<file path="src/rtl/mem_port_arbiter_if.sv">
// Bundle of requester-side and memory-side signals for the unified memory port arbiter.
// The arbiter takes the slave view; requesters and the memory instance take the master view.
interface mem_port_arbiter_if #(
   parameter int ADDR_W = 32,
   parameter int DATA_W = 32
);
   logic              if_req;
   logic [ADDR_W-1:0] if_addr;
   logic              d_req;
   logic              d_we;
   logic [ADDR_W-1:0] d_addr;
   logic [DATA_W-1:0] d_wdata;
   logic              if_ack;
   logic              d_ack;
   logic [DATA_W-1:0] rdata;
   logic [ADDR_W-1:0] mem_addr;
   logic [DATA_W-1:0] mem_wdata;
   logic [DATA_W-1:0] mem_rdata;
   logic              mem_we;
   logic              busy;
   logic [1:0]        state;

   modport master (
      output if_req, if_addr, d_req, d_we, d_addr, d_wdata, mem_rdata,
      input  if_ack, d_ack, rdata, mem_addr, mem_wdata, mem_we, busy, state
   );

   modport slave (
      input  if_req, if_addr, d_req, d_we, d_addr, d_wdata, mem_rdata,
      output if_ack, d_ack, rdata, mem_addr, mem_wdata, mem_we, busy, state
   );
endinterface

</file>
<file path="src/rtl/mem_port_arbiter.sv">
// Shares one memory port between instruction fetch and data load/store, serialising
// requests, alternating grants on contention and waiting out the memory read latency.
module mem_port_arbiter #(
   parameter int ADDR_W   = 32,
   parameter int DATA_W   = 32,
   parameter int READ_LAT = 2
) (
   input  logic                clock,
   input  logic                reset,
   mem_port_arbiter_if.slave   bus
);
   typedef enum logic [1:0] {
      IDLE  = 2'd0,
      READ  = 2'd1,
      WRITE = 2'd2,
      RESP  = 2'd3
   } state_t;

   // Counter preload: READ lasts READ_LAT cycles including the one where it hits zero.
   localparam logic [3:0] CNT_INIT = 4'(READ_LAT - 1);

   state_t            state_reg;
   logic [3:0]        cnt_reg;
   logic              owner_reg;   // 1 = data path, 0 = fetch
   logic              last_reg;    // last grant owner, same encoding
   logic [ADDR_W-1:0] addr_reg;
   logic [DATA_W-1:0] wdata_reg;
   logic [DATA_W-1:0] rdata_reg;
   logic              grant_data;

   // Data wins when alone, or when both request and fetch had the previous grant.
   assign grant_data = bus.d_req && (!bus.if_req || !last_reg);

   always_ff @(posedge clock or posedge reset) begin
      if (reset) begin
         state_reg <= IDLE;
         cnt_reg   <= '0;
         owner_reg <= 1'b0;
         last_reg  <= 1'b0;
         addr_reg  <= '0;
         wdata_reg <= '0;
         rdata_reg <= '0;
      end else begin
         case (state_reg)
            IDLE: begin
               if (bus.if_req || bus.d_req) begin
                  owner_reg <= grant_data;
                  last_reg  <= grant_data;
                  if (grant_data) begin
                     addr_reg <= bus.d_addr;
                     if (bus.d_we) begin
                        wdata_reg <= bus.d_wdata;
                        state_reg <= WRITE;
                     end else begin
                        cnt_reg   <= CNT_INIT;
                        state_reg <= READ;
                     end
                  end else begin
                     addr_reg  <= bus.if_addr;
                     cnt_reg   <= CNT_INIT;
                     state_reg <= READ;
                  end
               end
            end
            READ: begin
               if (cnt_reg != 4'd0) begin
                  cnt_reg <= cnt_reg - 4'd1;
               end else begin
                  rdata_reg <= bus.mem_rdata;
                  state_reg <= RESP;
               end
            end
            WRITE: begin
               state_reg <= RESP;
            end
            RESP: begin
               state_reg <= IDLE;
            end
         endcase
      end
   end

   // Decoded straight from registers so async reset clears them immediately.
   assign bus.if_ack    = (state_reg == RESP) && !owner_reg;
   assign bus.d_ack     = (state_reg == RESP) && owner_reg;
   assign bus.mem_we    = (state_reg == WRITE);
   assign bus.busy      = (state_reg != IDLE);
   assign bus.state     = state_reg;
   assign bus.mem_addr  = addr_reg;
   assign bus.mem_wdata = wdata_reg;
   assign bus.rdata     = rdata_reg;
endmodule
</file>
<file path="src/flat_wrapper.sv">
// flat-port wrapper written by rule: the top's interface ports become plain ports
module mem_port_arbiter_flat 
#(
   parameter int ADDR_W   = 32,
   parameter int DATA_W   = 32,
   parameter int READ_LAT = 2
)
  (clock, reset, bus_if_req, bus_if_addr, bus_d_req, bus_d_we, bus_d_addr, bus_d_wdata, bus_mem_rdata, bus_if_ack, bus_d_ack, bus_rdata, bus_mem_addr, bus_mem_wdata, bus_mem_we, bus_busy, bus_state);
  mem_port_arbiter_if #(.ADDR_W(ADDR_W), .DATA_W(DATA_W)) bus_i ();
  input  logic clock;
  input  logic reset;
  input wire logic [$bits(bus_i.if_req)-1:0] bus_if_req;
  input wire logic [$bits(bus_i.if_addr)-1:0] bus_if_addr;
  input wire logic [$bits(bus_i.d_req)-1:0] bus_d_req;
  input wire logic [$bits(bus_i.d_we)-1:0] bus_d_we;
  input wire logic [$bits(bus_i.d_addr)-1:0] bus_d_addr;
  input wire logic [$bits(bus_i.d_wdata)-1:0] bus_d_wdata;
  input wire logic [$bits(bus_i.mem_rdata)-1:0] bus_mem_rdata;
  output wire logic [$bits(bus_i.if_ack)-1:0] bus_if_ack;
  output wire logic [$bits(bus_i.d_ack)-1:0] bus_d_ack;
  output wire logic [$bits(bus_i.rdata)-1:0] bus_rdata;
  output wire logic [$bits(bus_i.mem_addr)-1:0] bus_mem_addr;
  output wire logic [$bits(bus_i.mem_wdata)-1:0] bus_mem_wdata;
  output wire logic [$bits(bus_i.mem_we)-1:0] bus_mem_we;
  output wire logic [$bits(bus_i.busy)-1:0] bus_busy;
  output wire logic [$bits(bus_i.state)-1:0] bus_state;
  assign bus_i.if_req = bus_if_req;
  assign bus_i.if_addr = bus_if_addr;
  assign bus_i.d_req = bus_d_req;
  assign bus_i.d_we = bus_d_we;
  assign bus_i.d_addr = bus_d_addr;
  assign bus_i.d_wdata = bus_d_wdata;
  assign bus_i.mem_rdata = bus_mem_rdata;
  assign bus_if_ack = bus_i.if_ack;
  assign bus_d_ack = bus_i.d_ack;
  assign bus_rdata = bus_i.rdata;
  assign bus_mem_addr = bus_i.mem_addr;
  assign bus_mem_wdata = bus_i.mem_wdata;
  assign bus_mem_we = bus_i.mem_we;
  assign bus_busy = bus_i.busy;
  assign bus_state = bus_i.state;
  mem_port_arbiter #(.ADDR_W(ADDR_W), .DATA_W(DATA_W), .READ_LAT(READ_LAT)) u_core (.clock(clock), .reset(reset), .bus(bus_i));
endmodule
</file>
<file path="config.mk">
export PLATFORM = ihp-sg13g2
export DESIGN_NAME = mem_port_arbiter_flat
export DESIGN_NICKNAME = d
export VERILOG_FILES = /design/src/rtl/mem_port_arbiter_if.sv /design/src/rtl/mem_port_arbiter.sv /design/src/flat_wrapper.sv
export SDC_FILE = /design/constraint.sdc
export NUM_CORES = 1
export LEC_CHECK = 0
export BUFFER_PORTS_ARGS = -buffer_cell sg13g2_buf_1
export CAP_MARGIN = 20
export CORE_ASPECT_RATIO = 2
export CORE_MARGIN = 20
export CORE_UTILIZATION = 48
export CTS_CLUSTER_DIAMETER = 60
export CTS_CLUSTER_SIZE = 6
export DETAILED_ROUTE_END_ITERATION = 7
export GPL_TIMING_DRIVEN = 0
export MAX_ROUTING_LAYER = Metal4
export PLACE_DENSITY = 0.83
export SLEW_MARGIN = 20
export SYNTH_ARGS = -nofsm -noshare
export SYNTH_HDL_FRONTEND = slang
export SYNTH_SLANG_ARGS = --single-unit
</file>
<file path="constraint.sdc">
create_clock -name clock -period 4 [get_ports clock]
set_input_delay 1.2 -clock clock [delete_from_list [all_inputs] [get_ports clock]]
set_output_delay 1.2 -clock clock [all_outputs]
set_load 0.01 [all_outputs]
</file>
# Yosys cells after proc, flatten, opt, wreduce, memory -nomap -nowiden
# Cells that the tools add are included.
# Widths: inputs -> output; s select.
[totals]
input_bits = 133
regBits = 103
out_inout_bits = 102
word_cells = 42
[op_classes]
eq_ne = 7
mux = 11
addsub = 1
reduce_logical = 16
n_bitwise = 1
[op_table]
columns = ["operator", "n"]
rows = [
  ["$mux 32", 1],
  ["$mux 4", 4],
  ["$mux 2", 4],
  ["$pmux 2 s4", 1],
  ["$pmux 4 s2", 1],
  ["$reduce_and 4->1", 2],
  ["$reduce_and 2->1", 3],
  ["$eq 2x2->1 const B", 2],
  ["$ne 2x1->1 const B", 2],
  ["$reduce_bool 2->1", 2],
  ["$reduce_bool 4->1", 1],
  ["$sub 4x1->4 const B", 1],
  ["$logic_and 1x1->1", 3],
  ["$ne 3x3->1 const B", 1],
  ["$eq 2x1->1 const B", 1],
  ["$logic_not 1->1", 2],
  ["$logic_not 2->1", 1],
  ["$logic_or 1x1->1", 2],
  ["$ne 2x2->1 const B", 1],
  ["$not 1->1", 1],
]

# Longest topological paths before layout
# Gate-level depths: netlist of run 1.
[depth]
word_depth = 6
mapped_depth = 7
depth_no_buf = 4

# Worst setup path before layout of run 1
# OpenSTA, ideal clock, no wires.
[synth_timing]
path_kind = "input-to-reg"
start = "input bus_d_req"
end = "register u_core.addr_reg[0] (netlist: u_core.bus.mem_addr[0])"
setup_time_ps = 122
cell_stages = 6
n_path_buf = 2
required_time_ps = 3878
path_slack_ps = 2048
arrival_time_ps = 1831
cell_sequence = "inv_1 -> a21oi_1 -> buf_4 -> buf_2 -> mux2_1 -> mux2_1"
[synth_between]
elab_chain_len = 2
word_cells_on_any_way = 4
cone_classes = "mux: 1; reduce/logical: 3"
[synth_rtl]
columns = ["element", "line", "rtl"]
rows = [
  ["start: declaration", "flat_wrapper.sv:14", "input wire logic [$bits(bus_i.d_req)-1:0] bus_d_req;"],
  ["$logic_and 1x1->1 or $logic_or 1x1->1 (tied branches)", "mem_port_arbiter.sv:32, mem_port_arbiter.sv:46", ""],
  ["$mux 32 or $reduce_and 2->1 (tied branches)", "-", ""],
  ["end signal: assignment", "mem_port_arbiter.sv:50", "addr_reg <= bus.d_addr;"],
  ["end signal: assignment", "mem_port_arbiter.sv:59", "addr_reg <= bus.if_addr;"],
  ["end: declaration", "mem_port_arbiter.sv:26", "logic [ADDR_W-1:0] addr_reg;"],
]
# Several ways; a longest one is shown, not always the timed one.
# A chain may end at the register's enable or synchronous reset.

# Worst setup path in the final report of run 1
[layout_timing]
start = "register u_core.state_reg[0] (netlist: u_core.bus.state[0])"
end = "output bus_if_ack"
[layout_between]
elab_chain_len = 2
[layout_rtl]
columns = ["element", "line", "rtl"]
rows = [
  ["start: declaration", "mem_port_arbiter.sv:22", "state_t state_reg;"],
  ["start signal: assignment", "mem_port_arbiter.sv:36", "state_reg <= IDLE;"],
  ["start signal: assignment", "mem_port_arbiter.sv:53", "state_reg <= WRITE;"],
  ["start signal: assignment", "mem_port_arbiter.sv:56", "state_reg <= READ;"],
  ["$eq 2x2->1", "mem_port_arbiter.sv:84", "assign bus.if_ack = (state_reg == RESP) && !owner_reg;"],
  ["$logic_and 1x1->1", "mem_port_arbiter.sv:84", ""],
  ["end: declaration", "flat_wrapper.sv:19", "output wire logic [$bits(bus_i.if_ack)-1:0] bus_if_ack;"],
]
# No other way between the ends.

==> results.md, run 1 <==
| Metric | Reported | Unit |
|:---|:---|:---|
| Initial antenna violation count | 0 | - |
| DR iter-0 viols | 140 | - |
| Post-detailed-route wirelength per cell | 33.6 | µm |
| GRT Total Usage | 0.128 | - |
| Topmost layer with routed signal wires | Metal4 | - |
| Average cell area after synthesis | 27.8 | µm² |
| I/O pin count | 235 | - |
| Detail Route Metal3 WL | 8370 | µm |
| LEAKAGE | 424 | nW |
| Power share of the clock group | 0.207 | - |
| Overall via count from detail_route | 3311 | - |
| Instance count of the mapped netlist | 290 | - |
| Fraction of synthesized cell area taken by the top area cell type | 0.626 | - |
| Pin count of the biggest net entering global routing | 17 | - |
| PD cells | 406 | mW/mm² |
| Critical path class | reg -> out | - |
| Nets | 708 | - |
| DP Wirelength | 16700 | µm |
| Detail Route Metal4 WL | 306 | µm |
| Share of cells above drive strength 1 | 0.0619 | - |
| Violations in the final reports | max-fanout violations | - |
| Number of synthesized register bits | 103 | - |
| Primary FF master, synth | dfrbpq_1 | - |
| Unrepaired setup endpoints after global routing | no | - |
| Number of nets with antenna violations after routing | 0 | - |
| Peak VDD IR | 3.62 | mV |
| Number of sinks driven by the clock tree | 103 | - |
| Part of the power in combinational logic | 0.280 | - |
| H-tree levels | 4 | - |
| Clock slew at reported path FFs | 0.03 | ns |
| Total Wirelength | 19600 | µm |
| Worst Max-Slew Pin Slew | 0.288 | ns |
| WL Metal2 | 10900 | µm |
| Master cell of the clock root buffer | buf_8 | - |
| Fill count | 737 | - |
| Number of hold buffers added after CTS | 0 | - |
| Final period demand of the worst path | 2.27 | ns |
| Power share of the sequential group | 0.513 | - |
| Number of failing hold endpoints at the final stage | 0 | - |
| Vias per cell | 5.69 | - |
| P_sw | 1.01 | mW |
| PortBufs | 234 | - |
| Via count of the first global-routing pass | 3497 | - |
| Initial Utilization | 0.497 | - |
| Library cell with the highest instance count after synthesis | mux2_1 | - |
| Clock latency reported for the late side of the worst-skew pair | 0.29 | ns |
| Largest cells by area after synthesis | dfrbpq_1 (63%), mux2_1 (29%), buf_8 (2.6%) | - |
| Critical path required time | 2.80 | ns |
| DR pass1 iterations | 4 | - |
| Die height | 223 | µm |
| Clock Tree Buf Depth | 2 | - |
| Overall overflow remaining after global route | 0 | - |
| Minimum setup slack after placement | 1.58 | ns |
| Warnings, synthesis | 1 | - |
| Number of DRC violations after detailed routing | 0 | - |
| Outcome | complete, but fails checks | - |
| Max Slew Vio Count | 0 | - |
| Pins over their fanout limit | 1 | - |
| Synthesis-to-layout area growth | 33.9 | % |
| Diode insertion count for antenna repair | 0 | - |
| Top cell type by total area after synthesis | dfrbpq_1 | - |
| Area of the mapped netlist | 0.00806 | mm² |
| Kind of launch point of the worst setup path | flip-flop | - |
| Cell types with the highest counts after synthesis | mux2_1 (129), dfrbpq_1 (103), buf_8 (9) | - |
| Final critical-path share of the clock period | 0.568 | - |
| Setup tns final | 0 | ns |
| Total of max-cap violations | 0 | - |
| Die width | 132 | µm |
| Overall power of the completed layout | 4.38 | mW |
| Share of synthesized area occupied by flip-flops and latches | 0.626 | - |
| Count of final setup violators | 0 | - |
| Critical Path AT | 1.07 | ns |
| Switching Share | 0.230 | - |
| Hold Path Class | reg -> reg | - |
| Max_slew headroom | 0.885 | - |
| Smallest setup slack after layout | 1.73 | ns |
| Tap Cells | 0 | - |
| Distinct cells, synth | 22 | - |
| Placeable core region | 0.0162 | mm² |
| Global-route wire length before repair | 28700 | µm |
| Site row count | 47 | - |
| TritonCTS clock tree | done | - |
| Total setup buffers inserted after CTS | 0 | - |
| Die Area | 0.0294 | mm² |
| # resized after CTS | 0 | - |
| Total nets after synthesis | 423 | - |
| Max Clock Freq | 441 | MHz |
| Clock Skew | 0.00447 | ns |
| Number of buffers created by CTS | 17 | - |
| Sort of element at the end of the critical path | primary output | - |
| Placer congestion estimate | 0.756 | - |
| Internal power consumption | 3.37 | mW |
| Worst Path Max Fanout | 8 | - |
## worst max-delay path, stage by stage, from the launching register on
cell and delay [ns]:
dfrbpq_1 0.21, buf_1 0.11, buf_1 0.17, nand2_1 0.10, nor2_1 0.07, buf_1 0.13
## placed cells by master, fill, tap and decap left out, drive strengths merged
master / n
buf: 300
mux2: 129
dfrbpq: 103
inv: 16
nor2: 7
o21ai: 4
a21oi: 3
or2: 3
nand2: 3
nand2b: 2
a22oi: 2
nor2b: 2
nand3: 2
and3: 2
a221oi: 1
nor4: 1
a21o: 1
nor3: 1
## through the flow
stage / hold WS [ns] / instances / util / cell area [µm²]
detailed placement: 0.308 / 556 / 0.617 / 9990
finish: 0.312 / 582 / 0.666 / 10800
floorplan: 0.281 / 290 / - / 8060
CTS: 0.317 / 582 / 0.666 / 10800
global placement: 0.303 / 524 / 0.602 / 9760
global route: 0.326 / 582 / 0.666 / 10800
## cell families after synthesis
group / share of synthesized area
flops: 0.626
compound gates: 0.0139
simple gates: 0.0270
buf+inv: 0.0425
mux: 0.290
## final timing paths
kind | from | to | slack, ns | cells past startpoint
worst max-delay path | u_core.bus.state[0]$_DFFE_PP0P_ | bus_if_ack | 1.73 | 5
worst min-delay path | u_core.bus.rdata[31]$_DFFE_PP0P_ | u_core.bus.rdata[31]$_DFFE_PP0P_ | 0.31 | 1
worst max register to register | u_core.bus.state[1]$_DFFE_PP0P_ | u_core.bus.mem_addr[19]$_DFFE_PP0P_ | 2.53 | 8
worst min register to register | u_core.bus.rdata[31]$_DFFE_PP0P_ | u_core.bus.rdata[31]$_DFFE_PP0P_ | 0.31 | 1
max in group asynchronous | reset | u_core.bus.mem_addr[25]$_DFFE_PP0P_ | 1.96 | 6
min in group asynchronous | reset | u_core.owner_reg$_DFFE_PP0P_ | 1.42 | 4
## layer usage
layer   global-route usage  up-vias
Metal5                   -        -
Metal4             0.00141        0
Metal3               0.131       55
Metal2               0.249     1568
Metal1                   -     1688
## area by class of cell
cell class | count | area (µm²) | area share
clock buffer | 17 | 749 | 0.0695
timing repair buffer | 266 | 1930 | 0.179
sequential | 103 | 5050 | 0.468
clock inverter | 9 | 49.0 | 0.00454
multi-input combinational | 163 | 2670 | 0.248
buffer | 17 | 305 | 0.0283
inverter | 7 | 38.1 | 0.00353
## power groups by stage
stage | Clock, mW | Sequential [mW] | Combinational [mW]
floorplan | 0 | 2.34 | 0.657
global placement | 0 | 2.26 | 1.19
detailed placement | 0 | 2.26 | 1.25
CTS | 0.916 | 2.26 | 1.25
global route | 0.949 | 2.29 | 1.33
finish | 0.905 | 2.25 | 1.23
No activity file was read; power rests on OpenSTA's default activity.
==> run 2: changes to the inputs <==
--- a/config.mk
+++ b/config.mk
@@ -9,13 +9,13 @@
 export CAP_MARGIN = 20
 export CORE_ASPECT_RATIO = 2
 export CORE_MARGIN = 20
-export CORE_UTILIZATION = 48
+export CORE_UTILIZATION = 43
 export CTS_CLUSTER_DIAMETER = 60
 export CTS_CLUSTER_SIZE = 6
 export DETAILED_ROUTE_END_ITERATION = 7
 export GPL_TIMING_DRIVEN = 0
 export MAX_ROUTING_LAYER = Metal4
-export PLACE_DENSITY = 0.83
+export PLACE_DENSITY = 0.78
 export SLEW_MARGIN = 20
 export SYNTH_ARGS = -nofsm -noshare
 export SYNTH_HDL_FRONTEND = slang
==> constraint.sdc (replaced) <==
create_clock -name clock -period 2 [get_ports clock]
set_input_delay 0.6 -clock clock [delete_from_list [all_inputs] [get_ports clock]]
set_output_delay 0.6 -clock clock [all_outputs]
set_load 0.01 [all_outputs]
==> run 2 against run 1 <==
The flow still finishes with violations (max-fanout violations). Core utilization is 7.4 points lower. Register-to-register slack got worse by 2.1 ns. Sequential cell count unchanged. Total power rose by 100%. Cell count did not move. Clock skew hardly changed. Global-route usage is 0.67 points lower. Setup slack worse by 1.4 ns.
==> results.md, run 2 (synthesis gave the netlist of run 1 again) <==
| Metric | Reported | Unit |
|:---|:---|:---|
| Outcome | complete, but fails checks | - |
| Violations in the final reports | max-fanout violations | - |
| Sort of element at the end of the critical path | primary output | - |
| Max Clock Freq | 591 | MHz |
| Hold Path Class | reg -> reg | - |
| Initial antenna violation count | 0 | - |
| Overall via count from detail_route | 3259 | - |
| Initial Utilization | 0.442 | - |
| Share of cells above drive strength 1 | 0.0636 | - |
| Series of cell instances along the critical path | buf_1 > buf_1 > nand2_1 > nor2_1 > buf_1 | - |
| DR pass1 iterations | 6 | - |
| LEAKAGE | 550 | nW |
| Global-route wire length before repair | 29300 | µm |
| Placed instance count | 556 | - |
| Final standard cell utilization of the core | 0.592 | - |
| PD cells | 813 | mW/mm² |
| Total Wirelength | 20100 | µm |
| Site row count | 50 | - |
| Total setup buffers inserted after CTS | 0 | - |
| Clock Skew | 0.00470 | ns |
| R2r startpoint | u_core.bus.state[1]$_DFFE_PP0P_ | - |
| Pin count of the biggest net entering global routing | 17 | - |
| Unrepaired setup endpoints after global routing | no | - |
| Tap Cells | 0 | - |
| Minimum setup slack after placement | 0.194 | ns |
| I/O pin count | 235 | - |
| Number of nets with antenna violations after routing | 0 | - |
| Commonest non-fill, non-tap cell in the layout | buf_1 | - |
| Overall power of the completed layout | 8.77 | mW |
| Number of hold buffers added after CTS | 0 | - |
| Synthesis-to-layout area growth | 33.9 | % |
| Master cell of the clock root buffer | buf_8 | - |
| Die width | 137 | µm |
| Delay contributed by the slowest stage of the critical path | 0.20 | ns |
| Number of sinks driven by the clock tree | 103 | - |
| Worst setup path start | u_core.bus.state[0]$_DFFE_PP0P_ | - |
| Vias per cell | 5.60 | - |
| Kind of launch point of the worst setup path | flip-flop | - |
| Final critical-path share of the clock period | 0.846 | - |
| Minimum setup slack among reg-to-reg paths | 0.48 | ns |
| Count of final setup violators | 0 | - |
| Worst Max-Slew Pin Slew | 0.282 | ns |
| Worst Path Max Fanout | 8 | - |
| # resized after CTS | 0 | - |
| Clock slew at reported path FFs | 0.03 | ns |
| Detail Route Metal3 WL | 8750 | µm |
| TritonCTS clock tree | done | - |
| Family with the most delay on the worst path | buffers and inverters | - |
| Fill count | 902 | - |
| Max_slew headroom | 0.888 | - |
| Peak VDD IR | 9.27 | mV |
| Overall overflow remaining after global route | 0 | - |
| H-tree levels | 4 | - |
| Total of max-cap violations | 0 | - |
| Clock Tree Buf Depth | 2 | - |
| Worst path depth | 5 | - |
| Final period demand of the worst path | 1.69 | ns |
| Placeable core region | 0.0182 | mm² |
| Number of DRC violations after detailed routing | 0 | - |
| Number of buffers created by CTS | 17 | - |
| Die Area | 0.0320 | mm² |
| Via count of the first global-routing pass | 3565 | - |
| Number of failing hold endpoints at the final stage | 0 | - |
| Critical Path AT | 1.09 | ns |
| Placer congestion estimate | 0.766 | - |
| Number of non-filler instances in the completed layout | 582 | - |
| Length in cells of the worst reg-to-reg path | 8 | - |
| Cell count of the worst hold path | 1 | - |
| DP Wirelength | 17100 | µm |
| Pins over their fanout limit | 1 | - |
| Dominant cell type by count on the critical path | buf_1 | - |
| Clock latency reported for the late side of the worst-skew pair | 0.29 | ns |
| Slowest cell on the critical path | dfrbpq_1 | - |
| End of the worst hold path | u_core.bus.rdata[10]$_DFFE_PP0P_ | - |
| Placed Instance Area | 0.00999 | mm² |
| DR iter-0 viols | 118 | - |
| Detail Route Metal4 WL | 357 | µm |
| PortBufs | 234 | - |
| Smallest setup slack after layout | 0.309 | ns |
| Critical R2R Capture | u_core.bus.mem_addr[28]$_DFFE_PP0P_ | - |
| HP Start | u_core.bus.rdata[10]$_DFFE_PP0P_ | - |
| GRT Total Usage | 0.121 | - |
| Number of buffers and inverters on the critical path | 3 | - |
| Critical path required time | 1.40 | ns |
| Critical path class | reg -> out | - |
| Die height | 234 | µm |
| Commonest non-fill, non-tap cells in the layout | buf_1 (267), mux2_1 (129), dfrbpq_1 (103) | - |
| Final design area excluding fillers | 0.0108 | mm² |
| Nets | 708 | - |
| Post-detailed-route wirelength per cell | 34.5 | µm |
| WL Metal2 | 11000 | µm |
| Max Slew Vio Count | 0 | - |
| Diode insertion count for antenna repair | 0 | - |
[run 2: cell types whose count changed in the layout (fill, tap and decap cells not counted)]
cell	change
inv_1	-1
inv_2	+1
[run 2: worst register-to-register path, stage delays in order, from the launching register on]
cell and delay (ns):
dfrbpq_1 0.20, buf_8 0.09, buf_1 0.15, nor2_2 0.10, inv_1 0.06, nor2_2 0.20, buf_8 0.14, buf_1 0.25
mux2_1 0.22
[run 2: worst max path at each step]
stage	to	slack, ns
3_3_place_gp	u_core.bus.rdata[7]$_DFFE_PP0P_	-0.10
6_report	bus_if_ack	0.31
4_1_cts	bus_if_ack	0.29
5_1_grt	bus_if_ack	0.19
2_1_floorplan	u_core.bus.mem_addr[0]$_DFFE_PP0P_	0.29
3_5_place_dp	u_core.bus.mem_addr[13]$_DFFE_PP0P_	0.19
[run 2: per-stage QoR]
step	hold slack [ns]	TNS, ns
floorplan	0.281	0
global placement	0.307	-5.79
detailed placement	0.308	0
CTS	0.317	0
global route	0.324	0
finish	0.314	0
[run 2: report_power, final]
| part | internal (mW) | switching (mW) | total, mW |
|---|---|---|---|
| Combinational | 1.36 | 1.10 | 2.46 |
| Sequential | 4.18 | 0.319 | 4.50 |
| Clock | 1.21 | 0.606 | 1.82 |
[run 2: area by class of cell]
| class | count | area (µm²) | share of cell area |
|---|---|---|---|
| sequential | 103 | 5050 | 0.468 |
| multi-input combinational | 163 | 2670 | 0.248 |
| timing repair buffer | 266 | 1930 | 0.179 |
| clock buffer | 17 | 749 | 0.0694 |
| buffer | 17 | 305 | 0.0282 |
| clock inverter | 9 | 49.0 | 0.00454 |
| inverter | 7 | 39.9 | 0.00370 |
[run 2: per-layer routing]
| layer | share of wire | GRT usage | vias to the layer above |
|---|---|---|---|
| Metal1 | - | - | 1691 |
| Metal2 | 0.55 | 0.232 | 1523 |
| Metal3 | 0.44 | 0.126 | 45 |
| Metal4 | 0.018 | 0.00177 | 0 |
| Metal5 | 0 | - | - |
==> run 3: changes to the inputs <==
==> constraint.sdc (replaced) <==
create_clock -name clock -period 1.36 [get_ports clock]
set_input_delay 0.408 -clock clock [delete_from_list [all_inputs] [get_ports clock]]
set_output_delay 0.408 -clock clock [all_outputs]
set_load 0.01 [all_outputs]
==> run 3 against run 2 <==
The flow still finishes with violations (max-fanout violations). Combinational power is 51% higher. Clock power grew 45%. Worst hold slack lost 0.011 ns. Global-route usage down 0.066 points. Register-to-register slack got worse by 0.43 ns. Wire length is 0.59% lower. First-iteration DRC count increased by 21%. Via count rose by 2.4%.
==> results.md, run 3 (synthesis gave the netlist of run 1 again) <==
| Metric | Reported | Unit |
|:---|:---|:---|
| Total of max-cap violations | 0 | - |
| Commonest non-fill, non-tap cells in the layout | buf_1 (256), mux2_1 (129), dfrbpq_1 (101) | - |
| Clock latency reported for the late side of the worst-skew pair | 0.29 | ns |
| Share of cells above drive strength 1 | 0.0940 | - |
| Final Hold Slack | 0.302 | ns |
| Kind of launch point of the worst setup path | input port | - |
| Via count of the first global-routing pass | 3643 | - |
| Initial antenna violation count | 0 | - |
| Number of buffers created by CTS | 17 | - |
| Number of DRC violations after detailed routing | 0 | - |
| PortBufs | 234 | - |
| H-tree levels | 4 | - |
| Commonest non-fill, non-tap cell in the layout | buf_1 | - |
| Detail Route Metal4 WL | 221 | µm |
| DR iter-0 viols | 143 | - |
| Minimum setup slack among reg-to-reg paths | 0.05 | ns |
| Number of failing hold endpoints at the final stage | 0 | - |
| Worst Max-Slew Pin Slew | 0.243 | ns |
| Placeable core region | 0.0182 | mm² |
| Detail Route Metal3 WL | 9070 | µm |
| Tap Cells | 0 | - |
| Number of nets with antenna violations after routing | 0 | - |
| I/O pin count | 235 | - |
| GRT Total Usage | 0.120 | - |
| Count of final setup violators | 0 | - |
| PD cells | 1190 | mW/mm² |
| Storage cell area | 0.00505 | mm² |
| Global-route wire length before repair | 29300 | µm |
| Area occupied by multi-input gates | 0.00267 | mm² |
| Sort of element at the end of the critical path | flip-flop | - |
| Topmost layer with routed signal wires | Metal4 | - |
| Die height | 234 | µm |
| DP Wirelength | 16900 | µm |
| Site row count | 50 | - |
| Synthesis-to-layout area growth | 34.9 | % |
| Total Wirelength | 20000 | µm |
| DR pass1 iterations | 4 | - |
| Die Area | 0.0320 | mm² |
| Hold Path Class | in -> reg | - |
| Initial Utilization | 0.442 | - |
| Overall via count from detail_route | 3336 | - |
| Placer congestion estimate | 0.779 | - |
| Setup tns final | 0 | ns |
| Post-detailed-route wirelength per cell | 34.2 | µm |
| Pins over their fanout limit | 1 | - |
| Critical path class | in -> reg | - |
| Final period demand of the worst path | 1.34 | ns |
| Fill count | 891 | - |
| Final critical-path share of the clock period | 0.989 | - |
| Clock Tree Buf Depth | 2 | - |
| Pin count of the biggest net entering global routing | 17 | - |
| Critical Path AT | 1.52 | ns |
| Peak VDD IR | 8.91 | mV |
| Clock slew at reported path FFs | 0.03 | ns |
| Number of hold buffers added after CTS | 0 | - |
| Die width | 137 | µm |
| Max Slew Vio Count | 0 | - |
| Violations in the final reports | max-fanout violations | - |
| Worst Path Max Fanout | 8 | - |
| WL Metal2 | 10700 | µm |
| Number of sinks driven by the clock tree | 103 | - |
| Max Clock Freq | 744 | MHz |
| Overall overflow remaining after global route | 0 | - |
| Final standard cell utilization of the core | 0.596 | - |
| Critical path required time | 1.53 | ns |
| TritonCTS clock tree | done | - |
| Max_slew headroom | 0.903 | - |
| Vias per cell | 5.70 | - |
| LEAKAGE | 548 | nW |
| Outcome | complete, but fails checks | - |
| Diode insertion count for antenna repair | 0 | - |
| Clock Skew | 0.00407 | ns |
| Master cell of the clock root buffer | buf_8 | - |
| Nets | 711 | - |
[run 3: cell count changes in the layout (fill, tap and decap cells not counted), sizes merged]
cell	previous run	this run
buf	300	303
[run 3: worst max-delay path: stages]
cell     delay [ns]
buf_1          0.10
inv_1          0.06
a21oi_1        0.09
buf_4          0.15
nand3_1        0.12
buf_4          0.14
buf_4          0.09
buf_1          0.18
mux2_1         0.18
[run 3: report_power, final]
| group | switching, mW | internal (mW) | total (mW) |
|---|---|---|---|
| clock network | 0.865 | 1.78 | 2.64 |
| logic | 1.65 | 2.07 | 3.72 |
| registers | 0.473 | 6.15 | 6.62 |
[run 3: path summary, 6_finish.rpt]
| kind | to | cells past startpoint | start |
|---|---|---|---|
| setup / recovery | u_core.bus.mem_wdata[2]$_DFFE_PP0P_ | 9 | bus_d_req |
| hold / removal | u_core.bus.rdata[7]$_DFFE_PP0P_ | 2 | bus_mem_rdata[7] |
| setup reg to reg | u_core.bus.mem_wdata[2]$_DFFE_PP0P_ | 7 | u_core.owner_reg$_DFFE_PP0P_ |
| hold reg to reg | u_core.bus.mem_addr[18]$_DFFE_PP0P_ | 1 | u_core.bus.mem_addr[18]$_DFFE_PP0P_ |
| max in group asynchronous | u_core.cnt_reg[2]$_DFFE_PP0P_ | 6 | reset |
| min in group asynchronous | u_core.bus.mem_addr[16]$_DFFE_PP0P_ | 3 | reset |
[run 3: cell type report]
class	instances	share of cell area
repair buffers	269	0.184
clock inverters	9	0.00450
flip-flops and latches	103	0.464
plain buffers	17	0.0282
clock buffers	17	0.0689
multi-input cells	163	0.246
inverters	7	0.00417
[run 3: metrics by stage]
step	area, µm²	setup slack, ns	power [mW]	std cells
CTS	10800	0.00226	13.0	581
global route	10900	-0.0243	13.6	585
floorplan	8070	0.200	8.80	290
detailed placement	9990	-0.274	10.3	555
global placement	9760	-0.0251	10.1	524
finish	10900	0.0151	13.0	585
[run 3: routing by layer]
| metal | GRT usage | vias to the layer above |
|---|---|---|
| Metal5 | - | - |
| Metal4 | 0.00118 | 0 |
| Metal3 | 0.130 | 42 |
| Metal2 | 0.226 | 1600 |
| Metal1 | - | 1694 |
[run 3: what timing repair did]
item / CTS / global route
setup buffers: 0 / 4
gates resized for setup: 11 / 8
endpoints found under the setup margin: 56 / 65
pin swaps: 1 / 1
